[config.mk]
export PLATFORM = ihp-sg13g2
export DESIGN_NAME = fifo_wr_arbiter
export DESIGN_NICKNAME = d
export VERILOG_FILES = /design/src/rtl/fifo_wr_arbiter_pkg.sv /design/src/rtl/fifo_wr_arbiter_rr_pick.sv /design/src/rtl/fifo_wr_arbiter.sv
export SDC_FILE = /design/constraint.sdc
export NUM_CORES = 1
export LEC_CHECK = 0
export ABC_AREA = 1
export BUFFER_PORTS_ARGS = -buffer_cell sg13g2_buf_2
export CAP_MARGIN = 10
export CORE_MARGIN = 20
export CORE_UTILIZATION = 40
export DETAILED_ROUTE_END_ITERATION = 8
export PLACE_DENSITY = 0.78
export SETUP_SLACK_MARGIN = 0.05
export SLEW_MARGIN = 20
export SYNTH_ARGS = -nofsm -noshare
export SYNTH_HDL_FRONTEND = slang
export SYNTH_SLANG_ARGS = --single-unit
[constraint.sdc]
create_clock -name wclk -period 2.64 [get_ports wclk]
set_input_delay 0.66 -clock wclk [delete_from_list [all_inputs] [get_ports wclk]]
set_output_delay 0.66 -clock wclk [all_outputs]
set_load 0.05 [all_outputs]
[src/rtl/fifo_wr_arbiter_pkg.sv]
// Shared defaults, FSM state type and fifo_wdata field layout for the FIFO
// write-port arbiter. The source ID occupies the MSBs of fifo_wdata.
package fifo_wr_arbiter_pkg;

  localparam int NREQ_DEF      = 4;
  localparam int DSIZE_DEF     = 8;
  localparam int MAX_BURST_DEF = 4;
  localparam int IDW_DEF       = $clog2(NREQ_DEF);

  localparam int WDATA_W_DEF   = IDW_DEF + DSIZE_DEF;
  localparam int ID_MSB_DEF    = WDATA_W_DEF - 1;
  localparam int ID_LSB_DEF    = DSIZE_DEF;
  localparam int PAY_MSB_DEF   = DSIZE_DEF - 1;
  localparam int PAY_LSB_DEF   = 0;

  typedef enum logic {
    ST_IDLE  = 1'b0,
    ST_BURST = 1'b1
  } arb_state_e;

  function automatic int burst_cnt_width(input int max_burst);
    return $clog2(max_burst + 1);
  endfunction

endpackage

[src/rtl/fifo_wr_arbiter_rr_pick.sv]
// Combinational rotate-priority encoder: first asserted request searching
// upward from last_owner+1, wrapping; last_owner itself has lowest priority.
module fifo_wr_arbiter_rr_pick
  import fifo_wr_arbiter_pkg::*;
#(
  parameter int NREQ = NREQ_DEF,
  parameter int IDW  = $clog2(NREQ)
) (
  input  logic [NREQ-1:0] req,
  input  logic [IDW-1:0]  last_owner,
  output logic [NREQ-1:0] onehot,
  output logic [IDW-1:0]  idx,
  output logic            valid
);

  always_comb begin
    logic [IDW-1:0] cand;
    cand   = '0;
    idx    = '0;
    valid  = 1'b0;
    // Walk from farthest to nearest so the nearest hit is written last;
    // k == NREQ truncates to last_owner itself.
    for (int k = NREQ; k >= 1; k--) begin
      cand = last_owner + IDW'(k);
      if (req[cand]) begin
        idx   = cand;
        valid = 1'b1;
      end
    end
    onehot = valid ? (NREQ'(1) << idx) : '0;
  end

endmodule

[src/rtl/fifo_wr_arbiter.sv]
// Round-robin burst arbiter feeding NREQ requesters into one async-FIFO
// write port; each grant allows up to MAX_BURST writes, tagged with the source ID.
module fifo_wr_arbiter
  import fifo_wr_arbiter_pkg::*;
#(
  parameter int DSIZE     = DSIZE_DEF,
  parameter int NREQ      = NREQ_DEF,
  parameter int MAX_BURST = MAX_BURST_DEF
) (
  input  logic                           wclk,
  input  logic                           wrst_n,
  input  logic [NREQ-1:0]                req,
  input  logic [NREQ*DSIZE-1:0]          req_data,
  output logic [NREQ-1:0]                ack,
  output logic [NREQ-1:0]                grant,
  output logic [$clog2(NREQ)+DSIZE-1:0]  fifo_wdata,
  output logic                           fifo_w_en,
  input  logic                           fifo_wfull
);

  localparam int IDW = $clog2(NREQ);
  localparam int CW  = burst_cnt_width(MAX_BURST);

  arb_state_e      state_q, state_d;
  logic [NREQ-1:0] grant_q, grant_d;
  logic [IDW-1:0]  gidx_q, gidx_d;
  logic [CW-1:0]   cnt_q, cnt_d;
  logic [IDW-1:0]  last_q, last_d;

  logic [NREQ-1:0] pick_oh;
  logic [IDW-1:0]  pick_idx;
  logic            pick_valid;
  logic            req_g;
  logic [DSIZE-1:0] payload;
  logic            wr;
  logic [CW-1:0]   cnt_inc;

  fifo_wr_arbiter_rr_pick #(
    .NREQ (NREQ),
    .IDW  (IDW)
  ) rr_pick (
    .req        (req),
    .last_owner (last_q),
    .onehot     (pick_oh),
    .idx        (pick_idx),
    .valid      (pick_valid)
  );

  always_comb begin
    payload = '0;
    for (int i = 0; i < NREQ; i++) begin
      if (gidx_q == IDW'(i)) payload = req_data[i*DSIZE +: DSIZE];
    end
  end

  assign req_g   = req[gidx_q];
  assign wr      = (state_q == ST_BURST) && req_g && !fifo_wfull;
  assign cnt_inc = cnt_q + CW'(1);

  always_comb begin
    state_d = state_q;
    grant_d = grant_q;
    gidx_d  = gidx_q;
    cnt_d   = cnt_q;
    last_d  = last_q;
    unique case (state_q)
      ST_IDLE: begin
        if (pick_valid) begin
          grant_d = pick_oh;
          gidx_d  = pick_idx;
          cnt_d   = '0;
          state_d = ST_BURST;
        end
      end
      ST_BURST: begin
        // A dropped request ends the burst even while the FIFO is full.
        if (!req_g || (wr && (cnt_inc == CW'(MAX_BURST)))) begin
          state_d = ST_IDLE;
          grant_d = '0;
          cnt_d   = '0;
          last_d  = gidx_q;
        end else if (wr) begin
          cnt_d = cnt_inc;
        end
      end
      default: state_d = ST_IDLE;
    endcase
  end

  always_ff @(posedge wclk or negedge wrst_n) begin
    if (!wrst_n) begin
      state_q <= ST_IDLE;
      grant_q <= '0;
      gidx_q  <= '0;
      cnt_q   <= '0;
      last_q  <= IDW'(NREQ - 1);
    end else begin
      state_q <= state_d;
      grant_q <= grant_d;
      gidx_q  <= gidx_d;
      cnt_q   <= cnt_d;
      last_q  <= last_d;
    end
  end

  assign grant      = grant_q;
  assign fifo_w_en  = wr;
  assign ack        = wr ? grant_q : '0;
  assign fifo_wdata = (state_q == ST_BURST) ? {gidx_q, payload} : '0;

endmodule

==> results.py, run 1 <==
metrics = {
    "logic_synthesis": {
        "synth_cells": 153,
        "synthMuxAreaShare": 0,
        "synth_seq_cells": 12,
        "synth_compound_area_frac": 0.179,
        "ys_warn_count": 1,
        "ys.flop_type": "dfrbpq_1",
        "synthesis.nets": 192,
        "synth_comb_area_leader": "simple AND/OR/NAND/NOR gates",
        "netlist_area_mm2": 0.00179,
        "yosys.cell_types.count": 19,
        "synth_xor_area_frac": 0.0243,
        "synthSimpleGateAreaFrac": 0.380,
        "avgSynthCellArea_um2": 11.7,
        "synth_seq_area_share": 0.328,
    },
    "timing": {
        "setup_viol": 0,
        "final_max_slew_viol_count": 0,
        "fmax_ghz": 0.473,
        "slew_headroom": 0.867,
        "worst_slack_ns": 0.524,
        "clock_skew_ns": 0.00474,
        "rsz0062_at_grt": "false",
        "period_minus_slack_ns": 2.12,
        "setup_tns_ns": 0,
        "final_hold_viol_count": 0,
        "drv_fanout": 0,
        "period_share": 0.801,
        "tightestPinTransition_ns": 0.333,
    },
    "routing": {
        "ant_nets": 0,
        "drt-total-wl_mm": 5.21,
        "metal4_length_um": 248,
        "vias_per_cell": 5.61,
        "vias": 1211,
        "routedWlPerCell_um": 24.1,
        "dr.pass1.iters": 4,
        "drc": 0,
        "wl_metal2_mm": 3.19,
        "metal3_length_mm": 1.77,
        "initialDrtViolationCount": 73,
    },
    "power": {
        "powerDensity_mw_per_mm2": 518,
        "ir_drop_v": 0.00720,
        "p_leak_nw": 116,
        "power_mw": 1.21,
    },
    "grt": {
        "grt_pass1_wl_mm": 8.33,
        "grt_max_degree": 9,
        "overflow": 0,
        "grt_pass1_vias": 1204,
        "grt.total_usage": 0.0683,
        "antenna_found_initial": 0,
    },
    "floorplan": {
        "fp.dieW_um": 107,
        "row_count": 16,
        "die_h_um": 107,
        "core-area_mm2": 0.00404,
        "initial_utilization": 0.444,
        "io_pins": 58,
        "die_area_mm2": 0.0114,
        "n_tap_cell": 0,
    },
    "setup_path": {
        "cp.arrival_ns": 1.46,
        "reg2reg_from": "last_q[0]",
        "crit_type": "input port to output pin",
        "worstPathMaxFanout": 4,
        "worstPathRequired_ns": 1.98,
        "cp-start-kind": "input port",
        "cp-end-kind": "output pin",
        "worstSetupStartpoint": "req[3]",
    },
    "layout": {
        "areaGrowthSynthToFinish_pct": 30.7,
        "layout_commonest_cell": "buf_2",
        "antenna_cells": 0,
        "drive_gt1_frac": 0.343,
        "final_cell_mix": "buf_2, nand2_1, inv_1",
        "final_nets": 257,
    },
    "clock_tree": {
        "cts_inserted_buffers": 3,
        "htree_levels": 1,
        "clkTransAtPathRegs_ns": 0.06,
        "cts.sinks": 12,
        "root_buffer": "buf_2",
        "post-cts-setup-buffers": 0,
        "cts_tree": "built",
        "clk_latency_ns": 0.17,
        "postCtsHoldBufs": 0,
        "cts-resized-gates": 0,
        "clock_path_buffers": 2,
    },
    "outcome": {
        "outcome": "complete, no violations",
    },
    "placed_design": {
        "post-place-ws_ns": 0.525,
        "port-buffer-count": 57,
        "place.gp.congestion": 0.532,
        "place_hpwl_mm": 4.46,
    },
    "worst_hold_path": {
        "worstHoldStart": "grant[0]",
        "hp-class": "register to register",
    },
    "job": {
        "maxCapViolations": 0,
    },
}
## worst max-delay path, cell delays in order
cell and delay (ns):
buf_2 0.06, nand3_1 0.10, nand2_1 0.07, nor2_2 0.05
nor2_2 0.08, inv_1 0.05, nor2_2 0.07, inv_1 0.08
nor2b_1 0.07, buf_2 0.16
## synth_stat cells, types with 4 or more instances
cell	n	area [um2]
nand2_1	45	327
nand2_2	4	43.5
o21ai_1	5	45.4
inv_1	20	109
nand3_1	11	99.8
a21oi_1	10	90.7
nor2_1	8	58.1
a22oi_1	17	184
dfrbpq_1	12	588
nor2b_1	5	45.4
nor2_2	6	65.3
## stage by stage
step	utilization	hold WS, ns	instances	instance area, um2
final	0.580	0.312	216	2340
after CTS	0.580	0.319	216	2340
after floorplan	-	0.290	153	1790
after detailed placement	0.573	0.298	213	2310
after global placement	0.573	0.295	213	2310
after global routing	0.580	0.339	216	2340
## final timing paths
check | to | slack (ns) | depth (start not counted)
worst min-delay path | grant[0] | 0.31 | 2
max in group asynchronous | cnt_q[0] | 1.64 | 2
worst max-delay path | ack[3] | 0.52 | 10
worst min register to register | grant[0] | 0.31 | 2
min in group asynchronous | grant[1] | 0.69 | 1
worst max register to register | cnt_q[1] | 1.33 | 11
## kinds of logic (layout without fill, tap and decap cells)
family | Yosys count | count (layout)
XOR/XNOR | 3 | 3
buffers and inverters | 24 | 87
AND/OR/NAND/NOR | 82 | 82
AO/OA/AOI/OAI | 32 | 32
flip-flops | 12 | 12
## final cells by class
cell class | count | area [um2]
clock buffers | 3 | 27.2
fillers | 247 | 1690
inverters | 22 | 127
multi-input cells | 117 | 1050
flip-flops and latches | 12 | 588
repair buffers | 62 | 553
## state kept, by name, summed over array words and instances (netlist names)
signal / flops
last_q: 2
grant: 4
state_q: 1
cnt_q: 3
gidx_q: 2
## power breakdown
group          total (mW)  internal, mW  switching, mW
clock network      0.0595        0.0228         0.0366
registers           0.397         0.345         0.0520
logic               0.755         0.239          0.516
## layer usage
layer,vias to the layer above,part of all wire,global-route usage
Metal2,531,0.61,0.206
Metal1,635,-,-
Metal3,45,0.34,0.0832
Metal5,-,0,0
Metal4,0,0.048,0
(Power assumes the default switching activity.)
==> run 2, diff against run 1 <==
- ABC_AREA: 1 -> 0
- PLACE_DENSITY: 0.78 -> 0.79
- clock period: 2.64 -> 2.2 ns (I/O delays scaled with it)
==> results.py, run 2 <==
metrics = {
    "grt": {
        "overflow": 0,
        "grt_pass1_vias": 1009,
        "top_usage_layer": "Metal2",
        "grt.total_usage": 0.0643,
        "grt_pass1_wl_mm": 7.46,
        "grt_max_degree": 9,
        "antenna_found_initial": 0,
        "grt_use_metal2": 0.206,
        "grt_use_metal3": 0.0698,
        "metal4_usage": 0,
    },
    "power": {
        "p_leak_nw": 118,
        "p_switching_mw": 0.629,
        "p_comb_frac": 0.608,
        "ir_drop_v": 0.00480,
        "powerDensity_mw_per_mm2": 637,
        "clkPwrFrac": 0.051,
        "seqPwrFrac": 0.341,
        "p_sw_frac": 0.432,
        "internal-power_mw": 0.826,
    },
    "logic_synthesis": {
        "synth_cells": 106,
        "yosysMostFrequentCell": "and2_1",
        "synth_seq_area_share": 0.335,
        "synth_commonest_cells": "and2_1, dfrbpq_1, o21ai_1",
        "ys.flop_type": "dfrbpq_1",
        "ys_warn_count": 1,
        "synth_seq_cells": 12,
        "netlist_area_mm2": 0.00175,
        "synth_area_leaders": "dfrbpq_1, mux4_1, and2_1, o21ai_1, a21o_1",
        "avgSynthCellArea_um2": 16.6,
        "synthesis.nets": 145,
        "yosys.cell_types.count": 23,
        "yosys.area.top_type_share": 0.335,
        "yosys.area.top_type": "dfrbpq_1",
    },
    "clock_tree": {
        "htree_levels": 1,
        "post-cts-setup-buffers": 0,
        "cts.sinks": 12,
        "clk_latency_ns": 0.17,
        "postCtsHoldBufs": 0,
        "cts-resized-gates": 0,
        "clock_path_buffers": 2,
        "clkTransAtPathRegs_ns": 0.08,
        "cts_tree": "built",
        "root_buffer": "buf_2",
        "cts_inserted_buffers": 3,
    },
    "floorplan": {
        "row_count": 16,
        "fp.dieW_um": 106,
        "initial_utilization": 0.441,
        "die_h_um": 106,
        "core-area_mm2": 0.00398,
        "die_area_mm2": 0.0113,
        "n_tap_cell": 0,
        "io_pins": 58,
    },
    "setup_path": {
        "reg2regPathDepth": 4,
        "reg2reg_from": "gidx_q[1]",
        "crit_type": "register to output pin",
        "worstPathRequired_ns": 1.65,
        "worstSetupStartpoint": "gidx_q[1]",
        "cp-start-kind": "register",
        "worstPathMaxFanout": 8,
        "cp.arrival_ns": 1.37,
        "cp-end-kind": "output pin",
    },
    "layout": {
        "areaGrowthSynthToFinish_pct": 30.2,
        "fill_cells": 227,
        "drive_gt1_frac": 0.370,
        "layout_commonest_cell": "buf_2",
        "final_util": 0.574,
        "antenna_cells": 0,
        "largest_reg_flops": 4,
        "final_nets": 206,
        "final_cell_mix": "buf_2, and2_1, o21ai_1, dfrbpq_1, mux4_1",
    },
    "placed_design": {
        "port-buffer-count": 57,
        "place_hpwl_mm": 4.39,
        "place.gp.congestion": 0.509,
    },
    "timing": {
        "slew_headroom": 0.859,
        "setup_viol": 0,
        "period_share": 0.872,
        "fmax_ghz": 0.521,
        "final_hold_viol_count": 0,
        "setup_tns_ns": 0,
        "clock_skew_ns": 0.00986,
        "period_minus_slack_ns": 1.92,
        "rsz0062_at_grt": "false",
        "final_max_slew_viol_count": 0,
        "drv_fanout": 0,
        "tightestPinTransition_ns": 0.352,
    },
    "worst_hold_path": {
        "hold_depth": 2,
        "hp-class": "register to register",
        "worstHoldStart": "cnt_q[0]",
    },
    "job": {
        "maxCapViolations": 0,
    },
    "routing": {
        "initialDrtViolationCount": 68,
        "dr.pass1.iters": 4,
        "vias": 1068,
        "vias_per_cell": 6.47,
        "drc": 0,
        "ant_nets": 0,
        "drt-total-wl_mm": 5.19,
        "routedWlPerCell_um": 31.4,
    },
    "outcome": {
        "outcome": "complete, no violations",
    },
}
[run 2: routing by layer]
| layer | wire length [um] | share of wire |
|---|---|---|
| Metal5 | 0 | 0 |
| Metal4 | 193 | 0.037 |
| Metal2 | 3390 | 0.65 |
| Metal3 | 1610 | 0.31 |
[run 2: logic make-up (layout without fill, tap and decap cells)]
family          count (synthesis)  after routing  synth area share
buf+inv                        12             71            0.0476
simple gates                   43             43             0.232
compound gates                 27             27             0.161
flops                          12             12             0.335
mux                            11             11             0.216
xor+xnor                        1              1           0.00827
[run 2: area by class of cell]
type / instances / area, um2 / area share
clock buffers: 3 / 27.2 / 0.0119
inverters: 6 / 32.7 / 0.0143
multi-input cells: 82 / 1080 / 0.474
flip-flops and latches: 12 / 588 / 0.257
repair buffers: 62 / 553 / 0.242
[run 2: stage by stage]
step                instance area (um2)  power (mW)  hold slack (ns)  setup WS (ns)  instances
floorplan                          1750        1.15            0.292          0.372        106
global placement                   2260        1.36            0.313          0.340        162
detailed placement                 2260        1.39            0.311          0.300        162
CTS                                2280        1.45            0.331          0.275        165
global route                       2280        1.52            0.348          0.214        165
finish                             2280        1.45            0.327          0.281        165
[run 2: critical path, stage by stage, from the launching register on]
cell and delay (ns):
dfrbpq_1 0.31, buf_1 0.35, mux4_1 0.32, and2_1 0.08, buf_2 0.14
[run 2: power groups by stage]
stage / clock, mW / combinational (mW) / sequential, mW
final: 0.0741 / 0.884 / 0.497
after global routing: 0.0828 / 0.934 / 0.503
after CTS: 0.0743 / 0.885 / 0.495
after detailed placement: 0 / 0.885 / 0.501
after global placement: 0 / 0.862 / 0.497
after floorplan: 0 / 0.636 / 0.518
[run 2: final timing paths]
check | end | slack (ns)
setup / recovery | fifo_wdata[6] | 0.28
hold / removal | cnt_q[0] | 0.33
setup reg to reg | cnt_q[1] | 1.04
hold reg to reg | cnt_q[0] | 0.33
max in group asynchronous | cnt_q[1] | 1.30
min in group asynchronous | grant[0] | 0.59
==> run 3, diff against run 2 <==
==> constraint.sdc (replaced) <==
create_clock -name wclk -period 2.2 [get_ports wclk]
set_input_delay 0.22 -clock wclk [delete_from_list [all_inputs] [get_ports wclk]]
set_output_delay 0.22 -clock wclk [all_outputs]
set_load 0.05 [all_outputs]
==> results.py, run 3 (same netlist as run 2, synthesis figures left out) <==
metrics = {
    "layout": {
        "layout_commonest_cell": "buf_2",
        "drive_gt1_frac": 0.370,
        "largest_reg_flops": 4,
        "areaGrowthSynthToFinish_pct": 30.2,
        "final_cell_mix": "buf_2, and2_1, o21ai_1, dfrbpq_1, mux4_1",
        "final_nets": 206,
        "antenna_cells": 0,
    },
    "routing": {
        "initialDrtViolationCount": 40,
        "drt-total-wl_mm": 4.67,
        "wl_metal2_mm": 3.19,
        "metal3_length_mm": 1.40,
        "dr.pass1.iters": 4,
        "routedWlPerCell_um": 28.3,
        "vias": 994,
        "drc": 0,
        "vias_per_cell": 6.02,
        "metal4_length_um": 87,
        "ant_nets": 0,
    },
    "grt": {
        "metal4_usage": 0,
        "grt_pass1_vias": 1047,
        "overflow": 0,
        "grt.total_usage": 0.0599,
        "grt_pass1_wl_mm": 7.24,
        "top_usage_layer": "Metal2",
        "grt_max_degree": 9,
        "grt_use_metal2": 0.184,
        "grt_use_metal3": 0.0711,
        "antenna_found_initial": 0,
    },
    "timing": {
        "tightestPinTransition_ns": 0.311,
        "period_minus_slack_ns": 1.53,
        "setup_tns_ns": 0,
        "slew_headroom": 0.876,
        "final_hold_viol_count": 0,
        "fmax_ghz": 0.655,
        "rsz0062_at_grt": "false",
        "final_max_slew_viol_count": 0,
        "drv_fanout": 0,
        "period_share": 0.694,
        "setup_viol": 0,
        "clock_skew_ns": 0.00314,
    },
    "clock_tree": {
        "clkTransAtPathRegs_ns": 0.07,
        "cts-resized-gates": 0,
        "cts.sinks": 12,
        "post-cts-setup-buffers": 0,
        "postCtsHoldBufs": 0,
        "root_buffer": "buf_2",
        "clk_latency_ns": 0.17,
        "clock_path_buffers": 2,
        "htree_levels": 1,
        "cts_tree": "built",
        "cts_inserted_buffers": 3,
    },
    "setup_path": {
        "crit_type": "register to output pin",
        "worstPathRequired_ns": 1.98,
        "slowest_stage": "dfrbpq_1",
        "cp-start-kind": "register",
        "crit_chain": "buf_1 -> mux4_1 -> and2_1 -> buf_2",
        "max_stage_delay_ns": 0.36,
        "worstSetupStartpoint": "gidx_q[1]",
        "cp.arrival_ns": 1.31,
        "reg2reg_from": "gidx_q[1]",
        "cp-end-kind": "output pin",
        "worstPathMaxFanout": 7,
    },
    "floorplan": {
        "initial_utilization": 0.441,
        "die_area_mm2": 0.0113,
        "io_pins": 58,
        "core-area_mm2": 0.00398,
        "n_tap_cell": 0,
        "die_h_um": 106,
        "fp.dieW_um": 106,
        "row_count": 16,
    },
    "placed_design": {
        "place.gp.congestion": 0.510,
        "place_hpwl_mm": 4.00,
        "port-buffer-count": 57,
    },
    "power": {
        "power_mw": 1.44,
        "powerDensity_mw_per_mm2": 629,
        "ir_drop_v": 0.00516,
        "p_leak_nw": 118,
    },
    "outcome": {
        "outcome": "complete, no violations",
    },
    "job": {
        "maxCapViolations": 0,
    },
    "worst_hold_path": {
        "hp-class": "input port to asynchronous set/reset pin",
    },
}
==> run 3: through the flow <==
stage	cells	setup WS, ns	hold WS, ns	cell area, um2	util
2_1_floorplan	106	1.01	0.292	1750	-
3_3_place_gp	162	0.898	0.310	2260	0.568
3_5_place_dp	162	0.864	0.315	2260	0.568
4_1_cts	165	0.656	0.245	2280	0.574
5_1_grt	165	0.571	0.234	2280	0.574
6_report	165	0.672	0.250	2280	0.574
==> run 3: layout make-up <==
| cell class | instances | area [um2] |
|---|---|---|
| fillers | 230 | 1690 |
| multi-input cells | 82 | 1080 |
| flip-flops and latches | 12 | 588 |
| repair buffers | 62 | 553 |
| inverters | 6 | 32.7 |
| clock buffers | 3 | 27.2 |
==> run 3: report_power, final <==
part / total [mW] / internal [mW] / switching (mW)
Combinational: 0.872 / 0.379 / 0.493
Clock: 0.0722 / 0.0274 / 0.0447
Sequential: 0.494 / 0.419 / 0.0744
Total: 1.44 / 0.826 / 0.612
==> run 3: metal layers <==
| layer | vias up | share of wire |
|---|---|---|
| Metal3 | 24 | 0.30 |
| Metal5 | - | 0 |
| Metal2 | 449 | 0.68 |
| Metal4 | 0 | 0.019 |
| Metal1 | 521 | - |
==> run 3: path summary, 6_finish.rpt <==
path / endpoint / slack [ns] / depth (start not counted)
hold reg to reg: cnt_q[0] / 0.33 / 2
min in group wclk: cnt_q[0] / 0.33 / 2
setup / recovery: fifo_wdata[2] / 0.67 / 4
hold / removal: grant[2] / 0.25 / 1
max in group asynchronous: last_q[1] / 1.66 / 2
setup reg to reg: cnt_q[1] / 0.96 / 4
==> run 3: critical path: cells and delay by family, from the launching register on <==
kind | cells | cell delay, ns
DFF | 1 | 0.36
muxes | 1 | 0.28
buffers and inverters | 2 | 0.41
and+or+nand+nor | 1 | 0.08
